--- src/rtl/cordic_sched_pkg.sv ---
// cordic_sched_pkg: shared types, phase constants and the
// phase wrap helper for the cordic voice scheduler.
package cordic_sched_pkg;

  // Phase format shared with the cordic core: PI ~= pi * 2^29
  // (rounded so PI/2 and PI/4 are exact).
  localparam logic signed [31:0] PI = 32'sd1686629712;
  localparam logic signed [32:0] PI_X = 33'(PI);
  localparam logic signed [32:0] TWO_PI_X = PI_X + PI_X;

  localparam int NUM_VOICES_DEF = 4;
  localparam int VID_W_DEF = 2;

  typedef enum logic [1:0] {
    FLUSH,
    IDLE,
    ISSUE,
    DRAIN
  } state_t;

  typedef logic [VID_W_DEF-1:0] vid_t;

  function automatic logic signed [31:0] wrap_phase(
    input logic signed [31:0] acc,
    input logic signed [31:0] inc
  );
    logic signed [32:0] s;
    s = $signed({acc[31], acc}) + $signed({inc[31], inc});
    if (s > PI_X) s = s - TWO_PI_X;
    else if (s < -PI_X) s = s + TWO_PI_X;
    return $signed(s[31:0]);
  endfunction

endpackage

--- src/rtl/cordic_voice_scheduler_bank.sv ---
// cordic_phase_bank: per-voice increment and accumulator
// registers with cfg write/clear and wrapped update on issue.
module cordic_phase_bank
  import cordic_sched_pkg::*;
#(
  parameter int NUM_VOICES = NUM_VOICES_DEF,
  parameter int VID_W = VID_W_DEF
) (
  input  logic                     clock,
  input  logic                     reset,
  input  logic                     cfg_we,
  input  logic                     cfg_clr,
  input  logic [VID_W-1:0]         cfg_voice,
  input  logic signed [31:0]       cfg_inc,
  input  logic                     iss_en,
  input  logic [VID_W-1:0]         iss_voice,
  output logic signed [31:0]       iss_phase
);

  logic signed [31:0] acc_q [NUM_VOICES];
  logic signed [31:0] acc_d [NUM_VOICES];
  logic signed [31:0] inc_q [NUM_VOICES];
  logic signed [31:0] inc_d [NUM_VOICES];

  // Issue reads old acc; clear overrides the wrap update.
  always_comb begin
    iss_phase = '0;
    for (int v = 0; v < NUM_VOICES; v++) begin
      acc_d[v] = acc_q[v];
      inc_d[v] = inc_q[v];
      if (iss_en && iss_voice == VID_W'(v)) begin
        iss_phase = acc_q[v];
        acc_d[v] = wrap_phase(acc_q[v], inc_q[v]);
      end
      if (cfg_we && cfg_voice == VID_W'(v))
        inc_d[v] = cfg_inc;
      if (cfg_clr && cfg_voice == VID_W'(v))
        acc_d[v] = '0;
    end
  end

  // Register file state.
  always_ff @(posedge clock or negedge reset) begin
    if (!reset) begin
      for (int v = 0; v < NUM_VOICES; v++) begin
        acc_q[v] <= '0;
        inc_q[v] <= '0;
      end
    end else begin
      acc_q <= acc_d;
      inc_q <= inc_d;
    end
  end

endmodule

--- src/rtl/cordic_voice_scheduler.sv ---
// cordic_voice_scheduler: time-shares one cordic pipeline across
// voices. Optional CORDIC_SCHED_WATCHDOG_EN adds a DRAIN watchdog.
module cordic_voice_scheduler
  import cordic_sched_pkg::*;
#(
  parameter int NUM_VOICES = NUM_VOICES_DEF,
  parameter int LATENCY = 16,
  parameter int VID_W =
    (NUM_VOICES > 1) ? $clog2(NUM_VOICES) : 1
) (
  input  logic             clock,
  input  logic             reset,
  input  logic             enable,
  input  logic             sample_tick,
  input  logic             cfg_we,
  input  logic             cfg_clr,
  input  logic [VID_W-1:0] cfg_voice,
  input  logic [31:0]      cfg_inc,
  output logic [31:0]      cordic_rad,
  output logic             cordic_vin,
  input  logic [15:0]      cordic_s,
  input  logic [15:0]      cordic_c,
  input  logic             cordic_vout,
  output logic             sample_valid,
  output logic [VID_W-1:0] sample_voice,
  output logic [15:0]      sample_sin,
  output logic [15:0]      sample_cos,
  output logic             frame_done,
  output logic             busy,
  output logic             overrun
`ifdef CORDIC_SCHED_WATCHDOG_EN
  ,
  output logic             wd_err
`endif
);

  localparam int CNT_W = $clog2(NUM_VOICES + 1);
  localparam int FL_W = $clog2(LATENCY + 1);
  localparam logic [CNT_W-1:0] NV_C = CNT_W'(NUM_VOICES);
  localparam logic [VID_W-1:0] LAST_V = VID_W'(NUM_VOICES - 1);
  localparam logic [FL_W-1:0] FL_INIT = FL_W'(LATENCY);

  state_t state_q, state_d;
  logic [VID_W-1:0] iss_q, iss_d;
  logic [CNT_W-1:0] ret_q, ret_d;
  logic [FL_W-1:0] fl_q, fl_d;
  logic ovr_q, ovr_d;
  logic sv_q, sv_d;
  logic [VID_W-1:0] svc_q, svc_d;
  logic [15:0] sin_q, sin_d;
  logic [15:0] cos_q, cos_d;
  logic tick, issue, accept, done;
  logic signed [31:0] iss_phase;

`ifdef CORDIC_SCHED_WATCHDOG_EN
  localparam int WD_W = $clog2(LATENCY + 5);
  localparam logic [WD_W-1:0] WD_LIM = WD_W'(LATENCY + 4);
  logic [WD_W-1:0] wd_q, wd_d;
  logic wde_q, wde_d;
`endif

  cordic_phase_bank #(
    .NUM_VOICES(NUM_VOICES),
    .VID_W(VID_W)
  ) u_bank (
    .clock(clock),
    .reset(reset),
    .cfg_we(cfg_we),
    .cfg_clr(cfg_clr),
    .cfg_voice(cfg_voice),
    .cfg_inc(cfg_inc),
    .iss_en(issue),
    .iss_voice(iss_q),
    .iss_phase(iss_phase)
  );

  // Frame FSM, issue control and in-order retire capture.
  always_comb begin
    state_d = state_q;
    iss_d = iss_q;
    ret_d = ret_q;
    fl_d = fl_q;
    ovr_d = ovr_q;
    sv_d = 1'b0;
    svc_d = svc_q;
    sin_d = sin_q;
    cos_d = cos_q;
    issue = 1'b0;
    done = 1'b0;
    tick = sample_tick & enable;
    accept = cordic_vout && ret_q < NV_C &&
             (state_q == ISSUE || state_q == DRAIN);
    if (tick && state_q != IDLE) ovr_d = 1'b1;
    unique case (state_q)
      FLUSH: begin
        if (fl_q == FL_W'(1)) state_d = IDLE;
        else fl_d = fl_q - FL_W'(1);
      end
      IDLE: begin
        if (tick) begin
          state_d = ISSUE;
          iss_d = '0;
          ret_d = '0;
        end
      end
      ISSUE: begin
        issue = 1'b1;
        iss_d = iss_q + VID_W'(1);
        if (iss_q == LAST_V) state_d = DRAIN;
      end
      DRAIN: begin
        if (ret_q == NV_C) begin
          state_d = IDLE;
          done = 1'b1;
        end
      end
      default: state_d = FLUSH;
    endcase
    if (accept) begin
      ret_d = ret_q + CNT_W'(1);
      sv_d = 1'b1;
      svc_d = VID_W'(ret_q);
      sin_d = cordic_s;
      cos_d = cordic_c;
    end
`ifdef CORDIC_SCHED_WATCHDOG_EN
    wd_d = '0;
    wde_d = wde_q;
    if (issue || accept) wd_d = WD_W'(1);
    else if (state_q == DRAIN) wd_d = wd_q + WD_W'(1);
    if (state_q == DRAIN && !done && wd_d == WD_LIM) begin
      state_d = IDLE;
      wde_d = 1'b1;
    end
`endif
  end

  // Scheduler state; reset aborts any frame into FLUSH.
  always_ff @(posedge clock or negedge reset) begin
    if (!reset) begin
      state_q <= FLUSH;
      iss_q <= '0;
      ret_q <= '0;
      fl_q <= FL_INIT;
      ovr_q <= 1'b0;
      sv_q <= 1'b0;
      svc_q <= '0;
      sin_q <= '0;
      cos_q <= '0;
`ifdef CORDIC_SCHED_WATCHDOG_EN
      wd_q <= '0;
      wde_q <= 1'b0;
`endif
    end else begin
      state_q <= state_d;
      iss_q <= iss_d;
      ret_q <= ret_d;
      fl_q <= fl_d;
      ovr_q <= ovr_d;
      sv_q <= sv_d;
      svc_q <= svc_d;
      sin_q <= sin_d;
      cos_q <= cos_d;
`ifdef CORDIC_SCHED_WATCHDOG_EN
      wd_q <= wd_d;
      wde_q <= wde_d;
`endif
    end
  end

  assign cordic_vin = issue;
  assign cordic_rad = iss_phase;
  assign busy = (state_q != IDLE);
  assign frame_done = done;
  assign overrun = ovr_q;
  assign sample_valid = sv_q;
  assign sample_voice = svc_q;
  assign sample_sin = sin_q;
  assign sample_cos = cos_q;
`ifdef CORDIC_SCHED_WATCHDOG_EN
  assign wd_err = wde_q;
`endif

endmodule

--- config.mk ---
export PLATFORM = ihp-sg13g2
export DESIGN_NAME = cordic_voice_scheduler
export DESIGN_NICKNAME = d
export VERILOG_FILES = /design/src/rtl/cordic_sched_pkg.sv /design/src/rtl/cordic_voice_scheduler_bank.sv /design/src/rtl/cordic_voice_scheduler.sv
export SDC_FILE = /design/constraint.sdc
export NUM_CORES = 1
export LEC_CHECK = 0
export ABC_AREA = 1
export ABC_CLOCK_PERIOD_IN_PS = 6500
export BUFFER_PORTS_ARGS = -buffer_cell sg13g2_buf_4
export CAP_MARGIN = 25
export CORE_AREA = 22 22 289 292
export CTS_BUF_LIST = sg13g2_buf_16
export CTS_CLUSTER_SIZE = 7
export DETAILED_ROUTE_END_ITERATION = 10
export DIE_AREA = 0 0 311 314
export PLACE_DENSITY = 0.89
export SETUP_SLACK_MARGIN = 0.02
export SYNTH_ARGS = -nofsm -noshare
export SYNTH_HDL_FRONTEND = slang
export SYNTH_SLANG_ARGS = --single-unit
--- constraint.sdc ---
create_clock -name clock -period 6.5 [get_ports clock]
set_clock_uncertainty 0.1 [all_clocks]
set_input_delay 1.3 -clock clock [delete_from_list [all_inputs] [get_ports clock]]
set_output_delay 1.3 -clock clock [all_outputs]
set_load 0.1 [all_outputs]
==> results of run 1 <==
state kept, by name, summed over array words and instances (netlist names), 3 cells and up:
register      cells
u_bank.inc_q    128
u_bank.acc_q    128
sample_sin       16
sample_cos       16
fl_q              5
ret_q             3
worst max-delay path, delay by kind of cell (launching register included):
kind	cells	cell delay (ns)
buffers and inverters	6	1.09
flip-flops	1	0.21
AO/OA/AOI/OAI	1	0.12
AND/OR/NAND/NOR	4	0.91
power breakdown:
part	switching (uW)	internal [uW]
Combinational	3250	1590
Sequential	352	3290
Clock	609	1270
cell usage after synthesis:
master         instances
mux2_1                33
buf_1                 79
or2_2                 17
nor3_2                 3
nand3_1              176
a21oi_1              178
nor4_1                 5
nor2b_2                6
nor2_2                31
and3_1                 3
a221oi_1               1
dlygate4sd2_1          3
nand2b_2              10
and2_1                13
nand2_1             1030
a22oi_1               41
buf_8                 36
nand3b_1              19
nand2_2              140
buf_4                 22
a21oi_2               12
o21ai_1              315
nor2b_1               25
or2_1                 40
nor2_1               246
xnor2_1              104
nand2b_1              67
xor2_1                51
inv_4                  7
nor3_1                22
inv_1                360
buf_2                 13
nand4_1               23
dfrbpq_1             304
a21o_1                 8
inv_2                 23
area by class of cell:
class	instances	area (um^2)
multi-input combinational	2619	23300
sequential	304	14900
clock inverter	1	10.9
timing repair buffer	309	3280
clock buffer	57	2590
fill	3687	25300
inverter	390	2200
cells in the final DEF, fill, tap and decap left out:
| cell type | Yosys | final |
|---|---|---|
| a21o_1 | 8 | 8 |
| a21oi_1 | 178 | 178 |
| a21oi_2 | 12 | 12 |
| a221oi_1 | 1 | 1 |
| a22oi_1 | 41 | 41 |
| and2_1 | 13 | 13 |
| and3_1 | 3 | 3 |
| buf_1 | 79 | 166 |
| buf_16 | 0 | 57 |
| buf_4 | 22 | 143 |
| dfrbpq_1 | 304 | 304 |
| inv_1 | 360 | 360 |
| inv_2 | 23 | 23 |
| inv_4 | 7 | 8 |
| mux2_1 | 33 | 33 |
| nand2_1 | 1030 | 1030 |
| nand2_2 | 140 | 140 |
| nand2b_1 | 67 | 67 |
| nand2b_2 | 10 | 10 |
| nand3_1 | 176 | 176 |
| nand3b_1 | 19 | 19 |
| nand4_1 | 23 | 23 |
| nor2_1 | 246 | 246 |
| nor2_2 | 31 | 31 |
| nor2b_1 | 25 | 25 |
| nor2b_2 | 6 | 6 |
| nor3_1 | 22 | 22 |
| nor3_2 | 3 | 3 |
| nor4_1 | 5 | 5 |
| o21ai_1 | 315 | 315 |
| or2_1 | 40 | 40 |
| or2_2 | 17 | 17 |
| xnor2_1 | 104 | 104 |
| xor2_1 | 51 | 51 |
through the flow:
step | area, um^2 | total power [uW] | std cells
floorplan | 42300 | 7450 | 3466
global placement | 43700 | 8200 | 3622
detailed placement | 43700 | 8320 | 3622
CTS | 46300 | 10300 | 3680
global route | 46300 | 10900 | 3680
finish | 46300 | 10400 | 3680
cell families (layout without fill, tap and decap cells):
group / count (synthesis) / in the layout
XOR/XNOR: 155 / 155
multiplexers: 33 / 33
flip-flops: 304 / 304
AND/OR/NAND/NOR: 1876 / 1876
AO/OA/AOI/OAI: 555 / 555
buffers and inverters: 543 / 757
metal layers:
metal | track usage (%) | vias up | part of all wire [%]
Metal5 | 0.0139 | - | 0.27
Metal4 | 1.66 | 48 | 9.1
Metal3 | 18.6 | 1038 | 42
Metal2 | 30.8 | 10100 | 49
Metal1 | - | 11600 | -
worst paths after layout:
kind,start,to,slack [ns],cells after the start
max,state_q[1],cordic_rad[30],2.50,11
min,fl_q[4],fl_q[4],0.18,1
max reg2reg,u_bank.acc_q[97],u_bank.acc_q[119],2.56,39
min reg2reg,fl_q[4],fl_q[4],0.18,1
max in group asynchronous,reset,u_bank.acc_q[63],3.68,7
min in group asynchronous,reset,u_bank.inc_q[38],1.31,2
==> run metrics, run 1 <==
Chip Height=approximately 310 um; crit start category=flop; pre-CTS setup slack=roughly 2.7 ns; Synth cell types=36; Synth area leaders=dfrbpq_1 35%, nand2_1 18%, o21ai_1 6.8%, inv_1 4.6%, nor2_1 4.2%; cell area power density=roughly 220 mW/mm^2; Root Buffer=buf_16; WL Metal3=roughly 40000 um; via count=22700; Core Util, Final=about 65%; Post-CTS Setup Bufs=0; largest family of logic cells by synthesized area=simple AND/OR/NAND/NOR gates; final cycle utilization of the critical path=around 61%; outcome=completed; Synth Area per Inst=about 12 um^2; initial antenna violation count=0; Achievable Freq=around 250 MHz; Crit. End Element=primary output; Worst-Skew Late Latency=about 0.27 ns; area leader, netlist=dfrbpq_1; number of diodes=0; CP max stage delay=about 0.40 ns; post-DR vias/cell=just over 6; Final WS setup=2.50 ns; global placer's final weighted congestion=about 0.54; Area Growth Syn to Fin=9.39%; Max VDD drop=between 7000 and 8000 uV; critical path, cell by cell=inv_1 > nor2_1 > nand2_1 > nor2_1 > buf_1 > buf_1 > buf_1 > buf_1 > a22oi_1 > nand2_1 > buf_4; TAP cells=0; xor/xnor share of the synthesized area=around 5.3%; Post-DP HPWL=roughly 75000 um; max-fanout violation count=0; grt ovf=0; die area=just under 0.1 mm^2; GRT Overall Usage=12.4%; Max transition margin=around 81%; port buffer count=143; endpoints failing setup=0; LEAKAGE=roughly 1.9 uW; CTS Hold Bufs=0; share of cells above drive strength 1=between 10% and 20%; Synthesis Warnings=1; Metal4 Wirelength=about 8600 um; Iteration-0 DRC Markers=around 1600; CP Class=flop to primary output; Worst Hold Class=flop to flop; wire per inst=approximately 26 um; register area share after synthesis=approximately a third; worst endpoint required time=about 5 ns; Routed Antenna Nets=0; vias in the first global route=between 20000 and 25000; PostCTS Resize Cnt=0; Synth Cell Area=about 0.042 mm^2; wire length after detailed routing=roughly 94000 um; first-pass GRT wire length=144000 um; Site Rows=71; fin. max-slew vios=0; Slew @ Worst Pin=0.471 ns; setup tns final=0 ns; Simple-Gate Fraction of Synth Area=roughly 36%; hold_ws=0.183 ns; CP dominant cell by count=buf_1; Yosys reg bits=approximately 300; Metal2 wire length=46100 um; RSZ-0062 raised after global routing=false; post-synth top area share=35.2%; largest net degree at the start of global routing=9; starting density of the core=about three fifths; DR pass1 iterations=5; io pins=between 100 and 150; critical path peak fanout=8; CP arrival=roughly 2.6 ns; clock sinks=around 300; clk slew on worst S/H paths=0.02 ns; Final min period=between 3 and 4 ns; Bufs on Longest Clock Path=3; core area=0.0716 mm^2; final hold vios=0; max_cap viols=0; post-synthesis compound-gate area fraction=between 10% and 20%; TritonCTS clock tree=done; slowest cell on the critical path=nor2_1; Cells after Synth=between 3000 and 4000; DRC violations left=0; Die Wd=approximately 310 um; htree depth=3; CTS buffer count=53; post-synthesis mux area share=approximately 1.4%; syn nets=3539; layout net count=roughly 3800
Note: power is estimated with default switching activity, not from simulation.
==> inputs of run 2 (changes only) <==
ABC_CLOCK_PERIOD_IN_PS = 4100   (was 6500)
clock period = 4.1 ns   (was 6.5 ns; I/O delays follow)
==> run 2 against run 1 <==
Effect of this change: critical path depth up 28; combinational power rose by 59%; non-clock buffer count increased by 13; first-iteration DRC count shrank 14%; critical path type is now flop to flop.
==> run metrics, run 2 (synthesis results as in run 1) <==
outcome=completed; commonest non-fill, non-tap cell in the layout=nand2_1; Final min period=approximately 3.7 ns; DP Cell Count=3629; Int Power=9780 uW; Iteration-0 DRC Markers=~1400; Worst Hold Class=flop to flop; Slew @ Worst Pin=around 0.49 ns; layout net count=about 3800; CTS buffer count=53; Site Rows=roughly 70; critical path peak fanout=8; fin. max-slew vios=0; wire per inst=around 25 um; gr busiest metal=Metal2; R2R Path End=u_bank.acc_q[106]; post-DR vias/cell=6.22; Flop pwr share=about a third; endpoints failing setup=0; Metal2 wire length=between 40000 and 50000 um; CP top delay family=simple AND/OR/NAND/NOR gates; sw power=approximately 6700 uW; slowest cell on the critical path=dfrbpq_1; Metal4 usage=less than 1%; largest net degree at the start of global routing=9; DRC violations left=0; pre-CTS setup slack=about 0.40 ns; overall power=16400 uW; global placer's final weighted congestion=0.528; CP arrival=about 3.8 ns; final cycle utilization of the critical path=a little over 90%; R2R setup slack=roughly 0.36 ns; final hold vios=0; Area Growth Syn to Fin=9.68%; initial antenna violation count=0; Top Registers=u_bank.acc_q x128, u_bank.inc_q x128; first-pass GRT wire length=between 100000 and 150000 um; Die Wd=slightly above 300 um; GRT Overall Usage=12.2%; highest-count cells in the layout ignoring fill and taps=1028 x nand2_1, 360 x inv_1, 315 x o21ai_1; WP buf/inv=2; Max VDD drop=7240 uV; Logic pwr share=between 40% and 50%; cell area power density=about 350 mW/mm^2; switching part of the total=40.5%; WHS Endpoint=fl_q[4]; htree depth=3; Metal3 usage=between 15 and 20%; Max transition margin=about four fifths; core area=around 0.072 mm^2; number of diodes=0; Post-DP HPWL=75400 um; Worst setup startpoint=u_bank.acc_q[97]; fillcell total=approximately 3600; Achievable Freq=around 270 MHz; worst endpoint required time=4.15 ns; Hold Startpoint=fl_q[4]; R2R depth=39; TAP cells=0; Chip Height=314 um; clock sinks=between 300 and 400; TritonCTS clock tree=done; Worst-Skew Late Latency=between 0.2 and 0.3 ns; Crit. End Element=flop; Bufs on Longest Clock Path=3; CP dominant cell by count=nand2_2; global routing usage on Metal2=30.7%; LEAKAGE=around 1.9 uW; die area=0.0977 mm^2; CP Class=flop to flop; starting density of the core=just under 60%; clk slew on worst S/H paths=approximately 0.02 ns; CP max stage delay=roughly 0.21 ns; via count=~23000; io pins=about 140; wire length after detailed routing=~94000 um; RSZ-0062 raised after global routing=true; Root Buffer=buf_16; Final WS setup=between 0.3 and 0.4 ns; Routed Antenna Nets=0; crit start category=flop; CTS Hold Bufs=0; Hold Crit Depth=1; clock power share=between 10% and 20%; final cell count without fillers=roughly 3700; WL Metal3=between 30000 and 40000 um; Metal4 Wirelength=a little over 8000 um; DR pass1 iterations=5; share of cells above drive strength 1=between 10% and 20%; vias in the first global route=approximately 22000; grt ovf=0; max-fanout violation count=0; max_cap viols=0; port buffer count=roughly 140; Crit Reg-Reg Startpoint=u_bank.acc_q[97]
==> run 2: cell types whose count changed in the layout (fill, tap and decap cells not counted), sizes merged <==
cell	before	now
buf	366	379
==> run 2: through the flow <==
stage / cell area (um^2) / TNS, ns / util [%] / hold WS, ns
6_report: 46400 / 0 / 64.8 / 0.190
5_1_grt: 46400 / -0.000350 / 64.8 / 0.199
4_1_cts: 46400 / 0 / 64.7 / 0.189
3_5_place_dp: 43800 / 0 / 61.1 / 0.183
3_3_place_gp: 43800 / 0 / 61.1 / 0.169
2_1_floorplan: 42300 / 0 / - / 0.156
==> run 2: worst reg2reg max path, delay by kind of cell (launching register included) <==
family,cells,stage delay (ns)
simple gates,34,2.52
buf+inv,2,0.33
compound gates,2,0.26
flops,1,0.21
xor+xnor,1,0.18
==> run 2: worst max-delay path by stage <==
| stage | endpoint | cells after the start |
|---|---|---|
| 6_report | u_bank.acc_q[106] | 39 |
| 5_1_grt | u_bank.acc_q[14] | 42 |
| 4_1_cts | u_bank.acc_q[31] | 42 |
| 3_5_place_dp | u_bank.acc_q[31] | 42 |
| 3_3_place_gp | u_bank.acc_q[81] | 38 |
| 2_1_floorplan | u_bank.acc_q[51] | 41 |
==> run 2: what timing repair did <==
item	CTS	global route
resized for setup	0	5
setup endpoints to repair	0	25
hold endpoints to repair	0	0
setup buffers	0	6
==> run 2: area by class of cell <==
class / count / area, um^2 / share of cell area [%]
Clock buffer: 57 / 2590 / 5.57
Clock inverter: 1 / 10.9 / 0.0234
Inverter: 390 / 2200 / 4.74
Multi-Input combinational cell: 2619 / 23300 / 50.3
Sequential cell: 304 / 14900 / 32.1
Timing Repair Buffer: 322 / 3400 / 7.32
==> run 2: power groups by stage <==
| stage | Sequential [uW] | Clock, uW | Combinational, uW |
|---|---|---|---|
| 2_1_floorplan | 6120 | 0 | 5700 |
| 3_3_place_gp | 5750 | 0 | 7260 |
| 3_5_place_dp | 5780 | 0 | 7430 |
| 4_1_cts | 5770 | 2980 | 7520 |
| 5_1_grt | 5850 | 3080 | 8340 |
| 6_report | 5770 | 2990 | 7680 |
==> run 2: layer usage <==
layer,vias to the layer above,part of all wire [%]
Metal5,-,0.078
Metal1,11600,-
Metal3,1057,42
Metal4,12,8.8
Metal2,10300,49
